`config.mk`:
```
export PLATFORM = ihp-sg13g2
export DESIGN_NAME = spi_adc_master
export DESIGN_NICKNAME = d
export VERILOG_FILES = /design/src/rtl/spi_adc_master.sv
export SDC_FILE = /design/constraint.sdc
export NUM_CORES = 1
export LEC_CHECK = 0
export BUFFER_PORTS_ARGS = -buffer_cell sg13g2_buf_4
export CAP_MARGIN = 30
export CORE_ASPECT_RATIO = 0.75
export CORE_MARGIN = 20
export CORE_UTILIZATION = 44
export CTS_BUF_LIST = sg13g2_buf_4 sg13g2_buf_8
export CTS_CLUSTER_SIZE = 6
export DETAILED_ROUTE_END_ITERATION = 16
export GPL_TIMING_DRIVEN = 1
export HOLD_SLACK_MARGIN = 0.02
export MAX_ROUTING_LAYER = Metal4
export PLACE_DENSITY = 0.7
export SLEW_MARGIN = 20
export SYNTH_ARGS = -nofsm -noshare
export SYNTH_HDL_FRONTEND = slang
export SYNTH_SLANG_ARGS = --single-unit
export TNS_END_PERCENT = 5
```
`constraint.sdc`:
```
create_clock -name clk_i -period 1.4 [get_ports clk_i]
set_input_delay 0.07 -clock clk_i [delete_from_list [all_inputs] [get_ports clk_i]]
set_output_delay 0.07 -clock clk_i [all_outputs]
set_load 0.02 [all_outputs]
```
`src/rtl/spi_adc_master.sv`:
```
// SPI master for the external ADC. A start strobe with a 7-bit channel address launches one
// 16-bit mode-0 frame: command {chan, 9'b0} goes out on MOSI, MSB first, while MISO is
// shifted in. The received word and its channel tag are returned with one-cycle eoc/drdy
// strobes.
//
// Ports:
//   clk_i        system clock
//   rst_i        asynchronous reset, active high
//   start_i      start-conversion strobe, sampled every cycle
//   chan_addr_i  channel address, latched with an accepted start
//   busy_o       high while a frame is in progress (through the DONE cycle)
//   overrun_o    one-cycle pulse for each start_i seen while busy
//   eoc_o        one-cycle end-of-conversion pulse
//   drdy_o       one-cycle data-valid pulse, coincident with eoc_o
//   data_o       last converted word, held between frames
//   chan_o       channel of data_o
//   spi_sclk_o   SPI clock, idles low
//   spi_cs_no    chip select, active low
//   spi_mosi_o   command bit, MSB first
//   spi_miso_i   ADC data, MSB first
module spi_adc_master #(
  parameter int unsigned CLK_DIV  = 4,  // clk_i cycles per SCLK half-period
  parameter int unsigned CS_SETUP = 2,  // CS low to first SCLK phase
  parameter int unsigned CS_HOLD  = 4   // CS high after last SCLK fall, before DONE
) (
  input  logic        clk_i,
  input  logic        rst_i,
  input  logic        start_i,
  input  logic [6:0]  chan_addr_i,
  output logic        busy_o,
  output logic        overrun_o,
  output logic        eoc_o,
  output logic        drdy_o,
  output logic [15:0] data_o,
  output logic [6:0]  chan_o,
  output logic        spi_sclk_o,
  output logic        spi_cs_no,
  output logic        spi_mosi_o,
  input  logic        spi_miso_i
);

  // One shared counter times SETUP, each SCLK half-period and HOLD.
  localparam int unsigned MaxSd  = (CLK_DIV > CS_SETUP) ? CLK_DIV : CS_SETUP;
  localparam int unsigned CntMax = (MaxSd > CS_HOLD) ? MaxSd : CS_HOLD;
  localparam int unsigned CntW   = (CntMax > 1) ? $clog2(CntMax) : 1;

  localparam logic [CntW-1:0] SetupLast = CntW'(CS_SETUP - 1);
  localparam logic [CntW-1:0] HalfLast  = CntW'(CLK_DIV - 1);
  localparam logic [CntW-1:0] HoldLast  = CntW'(CS_HOLD - 1);

  typedef enum logic [2:0] {StIdle, StSetup, StShift, StHold, StDone} state_e;

  state_e          state_q;
  logic [CntW-1:0] cnt_q;
  logic [3:0]      bit_cnt_q;
  logic [14:0]     tx_q;       // command bits still to be sent after the one on MOSI
  logic [15:0]     rx_q;
  logic [6:0]      chan_lat_q;
  logic            busy_q, overrun_q, eoc_q, drdy_q;
  logic            sclk_q, cs_n_q, mosi_q;
  logic [15:0]     data_q;
  logic [6:0]      chan_q;

  always_ff @(posedge clk_i or posedge rst_i) begin
    if (rst_i) begin
      state_q    <= StIdle;
      cnt_q      <= '0;
      bit_cnt_q  <= '0;
      tx_q       <= '0;
      rx_q       <= '0;
      chan_lat_q <= '0;
      busy_q     <= 1'b0;
      overrun_q  <= 1'b0;
      eoc_q      <= 1'b0;
      drdy_q     <= 1'b0;
      sclk_q     <= 1'b0;
      cs_n_q     <= 1'b1;
      mosi_q     <= 1'b0;
      data_q     <= '0;
      chan_q     <= '0;
    end else begin
      overrun_q <= start_i & busy_q;
      eoc_q     <= 1'b0;
      drdy_q    <= 1'b0;

      unique case (state_q)
        StIdle: begin
          if (start_i) begin
            chan_lat_q <= chan_addr_i;
            mosi_q     <= chan_addr_i[6];
            tx_q       <= {chan_addr_i[5:0], 9'b0};
            cs_n_q     <= 1'b0;
            busy_q     <= 1'b1;
            cnt_q      <= '0;
            state_q    <= StSetup;
          end
        end

        StSetup: begin
          if (cnt_q == SetupLast) begin
            cnt_q     <= '0;
            bit_cnt_q <= '0;
            state_q   <= StShift;
          end else begin
            cnt_q <= cnt_q + 1'b1;
          end
        end

        StShift: begin
          if (cnt_q == HalfLast) begin
            cnt_q <= '0;
            if (!sclk_q) begin
              sclk_q <= 1'b1;
            end else begin
              // Falling edge: sample MISO and advance MOSI together.
              sclk_q <= 1'b0;
              rx_q   <= {rx_q[14:0], spi_miso_i};
              tx_q   <= {tx_q[13:0], 1'b0};
              if (bit_cnt_q == 4'd15) begin
                mosi_q  <= 1'b0;
                cs_n_q  <= 1'b1;
                state_q <= StHold;
              end else begin
                mosi_q    <= tx_q[14];
                bit_cnt_q <= bit_cnt_q + 4'd1;
              end
            end
          end else begin
            cnt_q <= cnt_q + 1'b1;
          end
        end

        StHold: begin
          if (cnt_q == HoldLast) begin
            cnt_q   <= '0;
            eoc_q   <= 1'b1;
            drdy_q  <= 1'b1;
            data_q  <= rx_q;
            chan_q  <= chan_lat_q;
            state_q <= StDone;
          end else begin
            cnt_q <= cnt_q + 1'b1;
          end
        end

        StDone: begin
          busy_q  <= 1'b0;
          state_q <= StIdle;
        end

        default: begin
          busy_q  <= 1'b0;
          cs_n_q  <= 1'b1;
          sclk_q  <= 1'b0;
          state_q <= StIdle;
        end
      endcase
    end
  end

  assign busy_o     = busy_q;
  assign overrun_o  = overrun_q;
  assign eoc_o      = eoc_q;
  assign drdy_o     = drdy_q;
  assign data_o     = data_q;
  assign chan_o     = chan_q;
  assign spi_sclk_o = sclk_q;
  assign spi_cs_no  = cs_n_q;
  assign spi_mosi_o = mosi_q;

endmodule

```
==> reports/metrics.yaml, run 1 <==
setup_path:
  critPathMaxFanout: 8
  path_buf_inv: 2
  rr_worst_depth: 6
  path_cells: "buf_1 -> nand2_2 -> nand2b_2 -> nor2_2 -> buf_1 -> mux2_1"
  r2r_slack_ns: 0.18
  cp-end-kind: "flip-flop"
  path_depth: 6
  worstSetupStartpointType: "flip-flop"
  critical-path-slowest-cell: "dfrbpq_1"
  required_ns: 1.61
  max_stage_delay_ns: 0.23
  path_class: "flip-flop to flip-flop"
  worst_ep_arrival_time_ns: 1.43
  critPathMostFrequentCell: "buf_1"
  path_delay_family: "buffers and inverters"
clock_tree:
  post_cts_resized: 0
  cts_hold_buf: 10
  cts_made_buffers: 17
  ctsLongestPathBuffers: 2
  clk_latency_ns: 0.33
  clock-root-buffer: "buf_4"
  ctsHtreeMaxLevel: 4
  cts_setup_buffers: 0
  clk_pin_slew_ns: 0.03
  cts_tree: "done"
  cts_num_sinks: 67
placement:
  pre_cts_ws_ns: 0.186
  place_congestion: 0.640
  dpl.hpwl_um: 6360
  portBuffers: 40
timing:
  fmax_mhz: 822
  rsz0062_at_grt: "no"
  min_period_ns: 1.22
  tightest_slew_ns: 0.294
  setup_violations: 0
  finalSetupTns_ns: 0
  setup_ws_ns: 0.184
  drv_fanout: 1
  finalClockSkew_ns: 0.00491
  hold_viol: 0
  hold-worst-slack_ns: 0.286
  min_period_over_period: 0.868
  slew_viol_final: 0
  relSlewSlack: 0.883
routing:
  wl_metal2_um: 3980
  dr.pass1.iters: 4
  drc_errors: 0
  routed_wl_um: 8380
  dr_total_vias: 1958
  drt_iter0_markers: 117
  vias_per_cell: 6.08
  ant_nets: 0
  routedWlPerCell_um: 26.0
  metal4_length_um: 124
  wl_metal3_um: 4270
pwr:
  clkPwrFrac: 0.227
  cellPowerDensity_nw_per_um2: 962
  pwr-share-seq: 0.564
  power_switching_w: 0.00140
  switching_share: 0.224
  power.internal_w: 0.00483
  pwr-share-comb: 0.209
  p_leak_nw: 360
  vdd_drop_max_mv: 10.3
floorplan:
  io_pins: 41
  die_area_sq_um: 22400
  core-area_sq_um: 11400
  initial_core_util: 0.461
  rows: 24
  die_w_um: 166
  nWellTaps: 0
  die_h_um: 135
synth:
  ys_ff_latch: 67
  yosysWarnings: 1
  syn_area_per_cell_sq_um: 23.2
  synth_top_area_share: 0.624
  synth_area_sq_um: 5260
  synth_seq_area_share: 0.624
  synth_top_area_cell: "dfrbpq_1"
  synthTopCellsByArea: "dfrbpq_1, mux2_1, a21oi_1"
  synth-main-ff-cell: "dfrbpq_1"
  ys_types: 30
  synthCells: 227
  syn_nets: 238
final_layout:
  area_growth_pct: 23.1
  diodes: 0
  fillers: 570
  nets: 322
  layout-drive-gt1-share: 0.220
grt:
  grt_usage: 0.0761
  grt_pass1_vias: 2117
  grt_pass1_wl_um: 13500
  antenna_found_initial: 0
  grt_max_degree: 17
  grt_overflow: 0
hold_path:
  hp-class: "primary input to flip-flop"
  min_path_cells: 3
run_status:
  status: "finished with violations"
  failed_checks: "max-fanout violations"
flow_run:
  max_cap_violations: 0
-- worst paths after layout --
kind,from,to
max in group asynchronous,rst_i,rx_q[13]
min reg2reg,busy_o,overrun_o
max,cnt_q[1],rx_q[12]
max reg2reg,cnt_q[1],rx_q[12]
min in group asynchronous,rst_i,data_o[4]
min,start_i,overrun_o
-- kinds of logic after synthesis --
kind of cell,share of synthesized area
compound gates,0.0593
buf+inv,0.0507
flops,0.624
mux,0.163
simple gates,0.103
-- per-stage QoR --
| step | power, W | util | instance area (sq um) | cells |
|---|---|---|---|---|
| after CTS | 0.00627 | 0.568 | 6480 | 322 |
| final | 0.00623 | 0.568 | 6480 | 322 |
| after floorplan | 0.00445 | - | 5260 | 227 |
| after global routing | 0.00651 | 0.568 | 6480 | 322 |
| after global placement | 0.00479 | 0.513 | 5850 | 282 |
| after detailed placement | 0.00483 | 0.513 | 5850 | 282 |
-- worst reg2reg max path, stage by stage, from the launching register on --
cell      delay [ns]
dfrbpq_1        0.23
buf_1           0.15
nand2_2         0.09
nand2b_2        0.12
nor2_2          0.07
buf_1           0.22
mux2_1          0.22
-- cells in the mapped netlist (7+ instances only) --
cell      count
dfrbpq_1     67
a22oi_1       7
nor2_1       13
o21ai_1       9
mux2_1       44
and2_1        7
inv_1        10
a21oi_1      17
-- power by group through the flow --
stage                     combinational (W)  clock [W]  sequential, W
after floorplan                    0.000910          0        0.00354
after global placement              0.00126          0        0.00353
after global routing                0.00142    0.00153        0.00356
after CTS                           0.00131    0.00145        0.00352
final                               0.00130    0.00142        0.00351
after detailed placement            0.00129          0        0.00354
-- state kept, by name (all words and copies together) (netlist names), 2 cells and up --
| name | count |
|---|---|
| tx_q | 6 |
| rx_q | 16 |
| data_o | 16 |
| chan_o | 7 |
| state_q | 3 |
| cnt_q | 2 |
| chan_lat_q | 7 |
| bit_cnt_q | 4 |
-- layout make-up --
cell class	count	area, sq um	area share
clock inverters	13	70.8	0.0109
repair buffers	78	962	0.149
clock buffers	17	392	0.0605
inverters	10	56.2	0.00869
flip-flops and latches	67	3280	0.507
multi-input cells	137	1710	0.264
-- routing by layer --
| layer | track usage | share of wire |
|---|---|---|
| Metal3 | 0.0961 | 0.51 |
| Metal5 | - | 0 |
| Metal2 | 0.125 | 0.48 |
| Metal4 | 0 | 0.015 |
-- placed cells by master, fill, tap and decap left out --
cell / synthesis / layout
and3_1: 2 / 2
buf_4: 1 / 42
buf_2: 4 / 4
inv_2: 0 / 1
nand2_1: 4 / 4
and4_1: 1 / 1
and2_1: 7 / 7
dfrbpq_1: 67 / 67
nor2b_1: 4 / 4
buf_8: 4 / 16
nand2b_1: 4 / 4
nand3b_1: 1 / 1
o21ai_1: 9 / 9
nand2_2: 1 / 1
mux2_2: 3 / 3
nor2_2: 1 / 1
or3_1: 3 / 3
nor2_1: 13 / 13
or4_1: 1 / 1
a22oi_1: 7 / 7
dlygate4sd3_1: 0 / 10
buf_1: 3 / 23
nand2b_2: 2 / 2
mux2_1: 44 / 44
nand4_1: 3 / 3
nor3_1: 4 / 4
a21oi_1: 17 / 17
or2_1: 2 / 2
nor2b_2: 1 / 1
nand3_1: 3 / 3
inv_1: 10 / 22
(Power assumes the default switching activity.)
==> inputs of run 2 (changes only) <==
--- a/config.mk
+++ b/config.mk
@@ -17,6 +17,7 @@
 export HOLD_SLACK_MARGIN = 0.02
 export MAX_ROUTING_LAYER = Metal4
 export PLACE_DENSITY = 0.7
+export REMOVE_ABC_BUFFERS = 1
 export SLEW_MARGIN = 20
 export SYNTH_ARGS = -nofsm -noshare
 export SYNTH_HDL_FRONTEND = slang
==> run 2 against run 1 <==
The run still ends with max-fanout violations unresolved. Sequential power about the same. Core utilization about the same. Worst setup slack lost 0.051 ns. Highest routed layer unchanged. Power shrank 0.32%. Fmax down 4.0%. Largest cell class unchanged. Global-route usage fell by 0.62 points. Combinational power barely moved.
==> reports/metrics.yaml, run 2 (synthesis gave the netlist of run 1 again) <==
run_status:
  status: "finished with violations"
  failed_checks: "max-fanout violations"
timing:
  tightest_slew_ns: 0.320
  hold_viol: 0
  relSlewSlack: 0.872
  min_period_ns: 1.27
  finalClockSkew_ns: 0.00693
  drv_fanout: 1
  slew_viol_final: 0
  setup_violations: 0
  min_period_over_period: 0.905
  rsz0062_at_grt: "no"
  fmax_mhz: 790
grt:
  grt_usage: 0.0699
  grt_pass1_vias: 2018
  grt_overflow: 0
  antenna_found_initial: 0
  grt_pass1_wl_um: 12600
  grt_max_degree: 17
floorplan:
  initial_core_util: 0.461
  rows: 24
  io_pins: 41
  nWellTaps: 0
  core-area_sq_um: 11400
  die_h_um: 135
  die_area_sq_um: 22400
  die_w_um: 166
final_layout:
  final_common_cell: "dfrbpq_1"
  diodes: 0
  final_cell_mix: "dfrbpq_1, mux2_1, buf_4, inv_1, buf_1"
  fillers: 570
  area_growth_pct: 23.2
  layout-drive-gt1-share: 0.226
  seqCellArea_sq_um: 3280
  nets: 319
  final_cell_area_sq_um: 6480
  multi_input_area_sq_um: 1710
placement:
  dpl.hpwl_um: 5960
  dpl-instance-area_sq_um: 5870
  portBuffers: 40
  place_congestion: 0.614
setup_path:
  critPathMaxFanout: 8
  worst_ep_arrival_time_ns: 1.47
  path_class: "flip-flop to flip-flop"
  cp-end-kind: "flip-flop"
  required_ns: 1.60
  worstSetupStartpointType: "flip-flop"
hold_path:
  hp-class: "primary input to async pin"
clock_tree:
  clock-root-buffer: "buf_4"
  clk_pin_slew_ns: 0.03
  cts_tree: "done"
  ctsHtreeMaxLevel: 4
  cts_made_buffers: 17
  clk_latency_ns: 0.32
  cts_num_sinks: 67
  ctsLongestPathBuffers: 2
  post_cts_resized: 0
pwr:
  vdd_drop_max_mv: 9.37
  cellPowerDensity_nw_per_um2: 958
  p_leak_nw: 362
  p_total_w: 0.00621
flow_run:
  max_cap_violations: 0
routing:
  top_layer_used: "Metal4"
  routedWlPerCell_um: 24.8
  metal4_length_um: 52
  wl_metal3_um: 3940
  vias_per_cell: 5.98
  dr.pass1.iters: 4
  wl_metal2_um: 3910
  drt_iter0_markers: 74
  ant_nets: 0
  drc_errors: 0
  routed_wl_um: 7910
  dr_total_vias: 1908
run 2: where the power goes:
group | total, W | switching (W) | internal, W
combinational | 0.00129 | 0.000619 | 0.000672
sequential | 0.00350 | 0.000224 | 0.00328
clock | 0.00142 | 0.000533 | 0.000886
run 2: worst paths after layout:
path / from / to / slack (ns) / depth (start not counted)
worst max-delay path: cnt_q[0] / rx_q[8] / 0.13 / 6
worst min-delay path: rst_i / data_o[7] / 0.05 / 2
worst max register to register: cnt_q[0] / rx_q[8] / 0.13 / 6
worst min register to register: chan_lat_q[0] / chan_lat_q[0] / 0.29 / 2
max in group asynchronous: rst_i / rx_q[3] / 0.93 / 4
min in group clk_i: chan_lat_q[0] / chan_lat_q[0] / 0.29 / 2
run 2: metrics by stage:
stage	TNS [ns]	worst slack (ns)	hold WS, ns	instances	utilization
floorplan	-9.01	-0.242	0.161	214	-
global placement	0	0.166	0.248	280	0.515
detailed placement	0	0.152	0.248	280	0.515
CTS	0	0.140	0.0338	319	0.568
global route	0	0.0401	0.0266	319	0.568
finish	0	0.134	0.0470	319	0.568
run 2: metal layers:
| metal | vias to the layer above | track usage |
|---|---|---|
| Metal2 | 876 | 0.112 |
| Metal3 | 13 | 0.0901 |
| Metal1 | 1019 | - |
| Metal4 | 0 | 0 |
| Metal5 | - | - |
run 2: final cells by class:
cell class / count / share of cell area
Sequential cell: 67 / 0.506
Multi-Input combinational cell: 137 / 0.264
Timing Repair Buffer: 75 / 0.149
Clock buffer: 17 / 0.0605
Clock inverter: 13 / 0.0109
Inverter: 10 / 0.00840
run 2: repair_timing:
item,in CTS,in global routing
setup buffers,0,0
hold buffers,9,0
endpoints found under the hold margin,19,0
run 2: worst max-delay path: stages, from the launching register on:
cell and delay (ns):
dfrbpq_1 0.23, buf_1 0.15, nand2_2 0.08, nand2b_2 0.13, nor2_2 0.09, buf_1 0.24
mux2_2 0.23
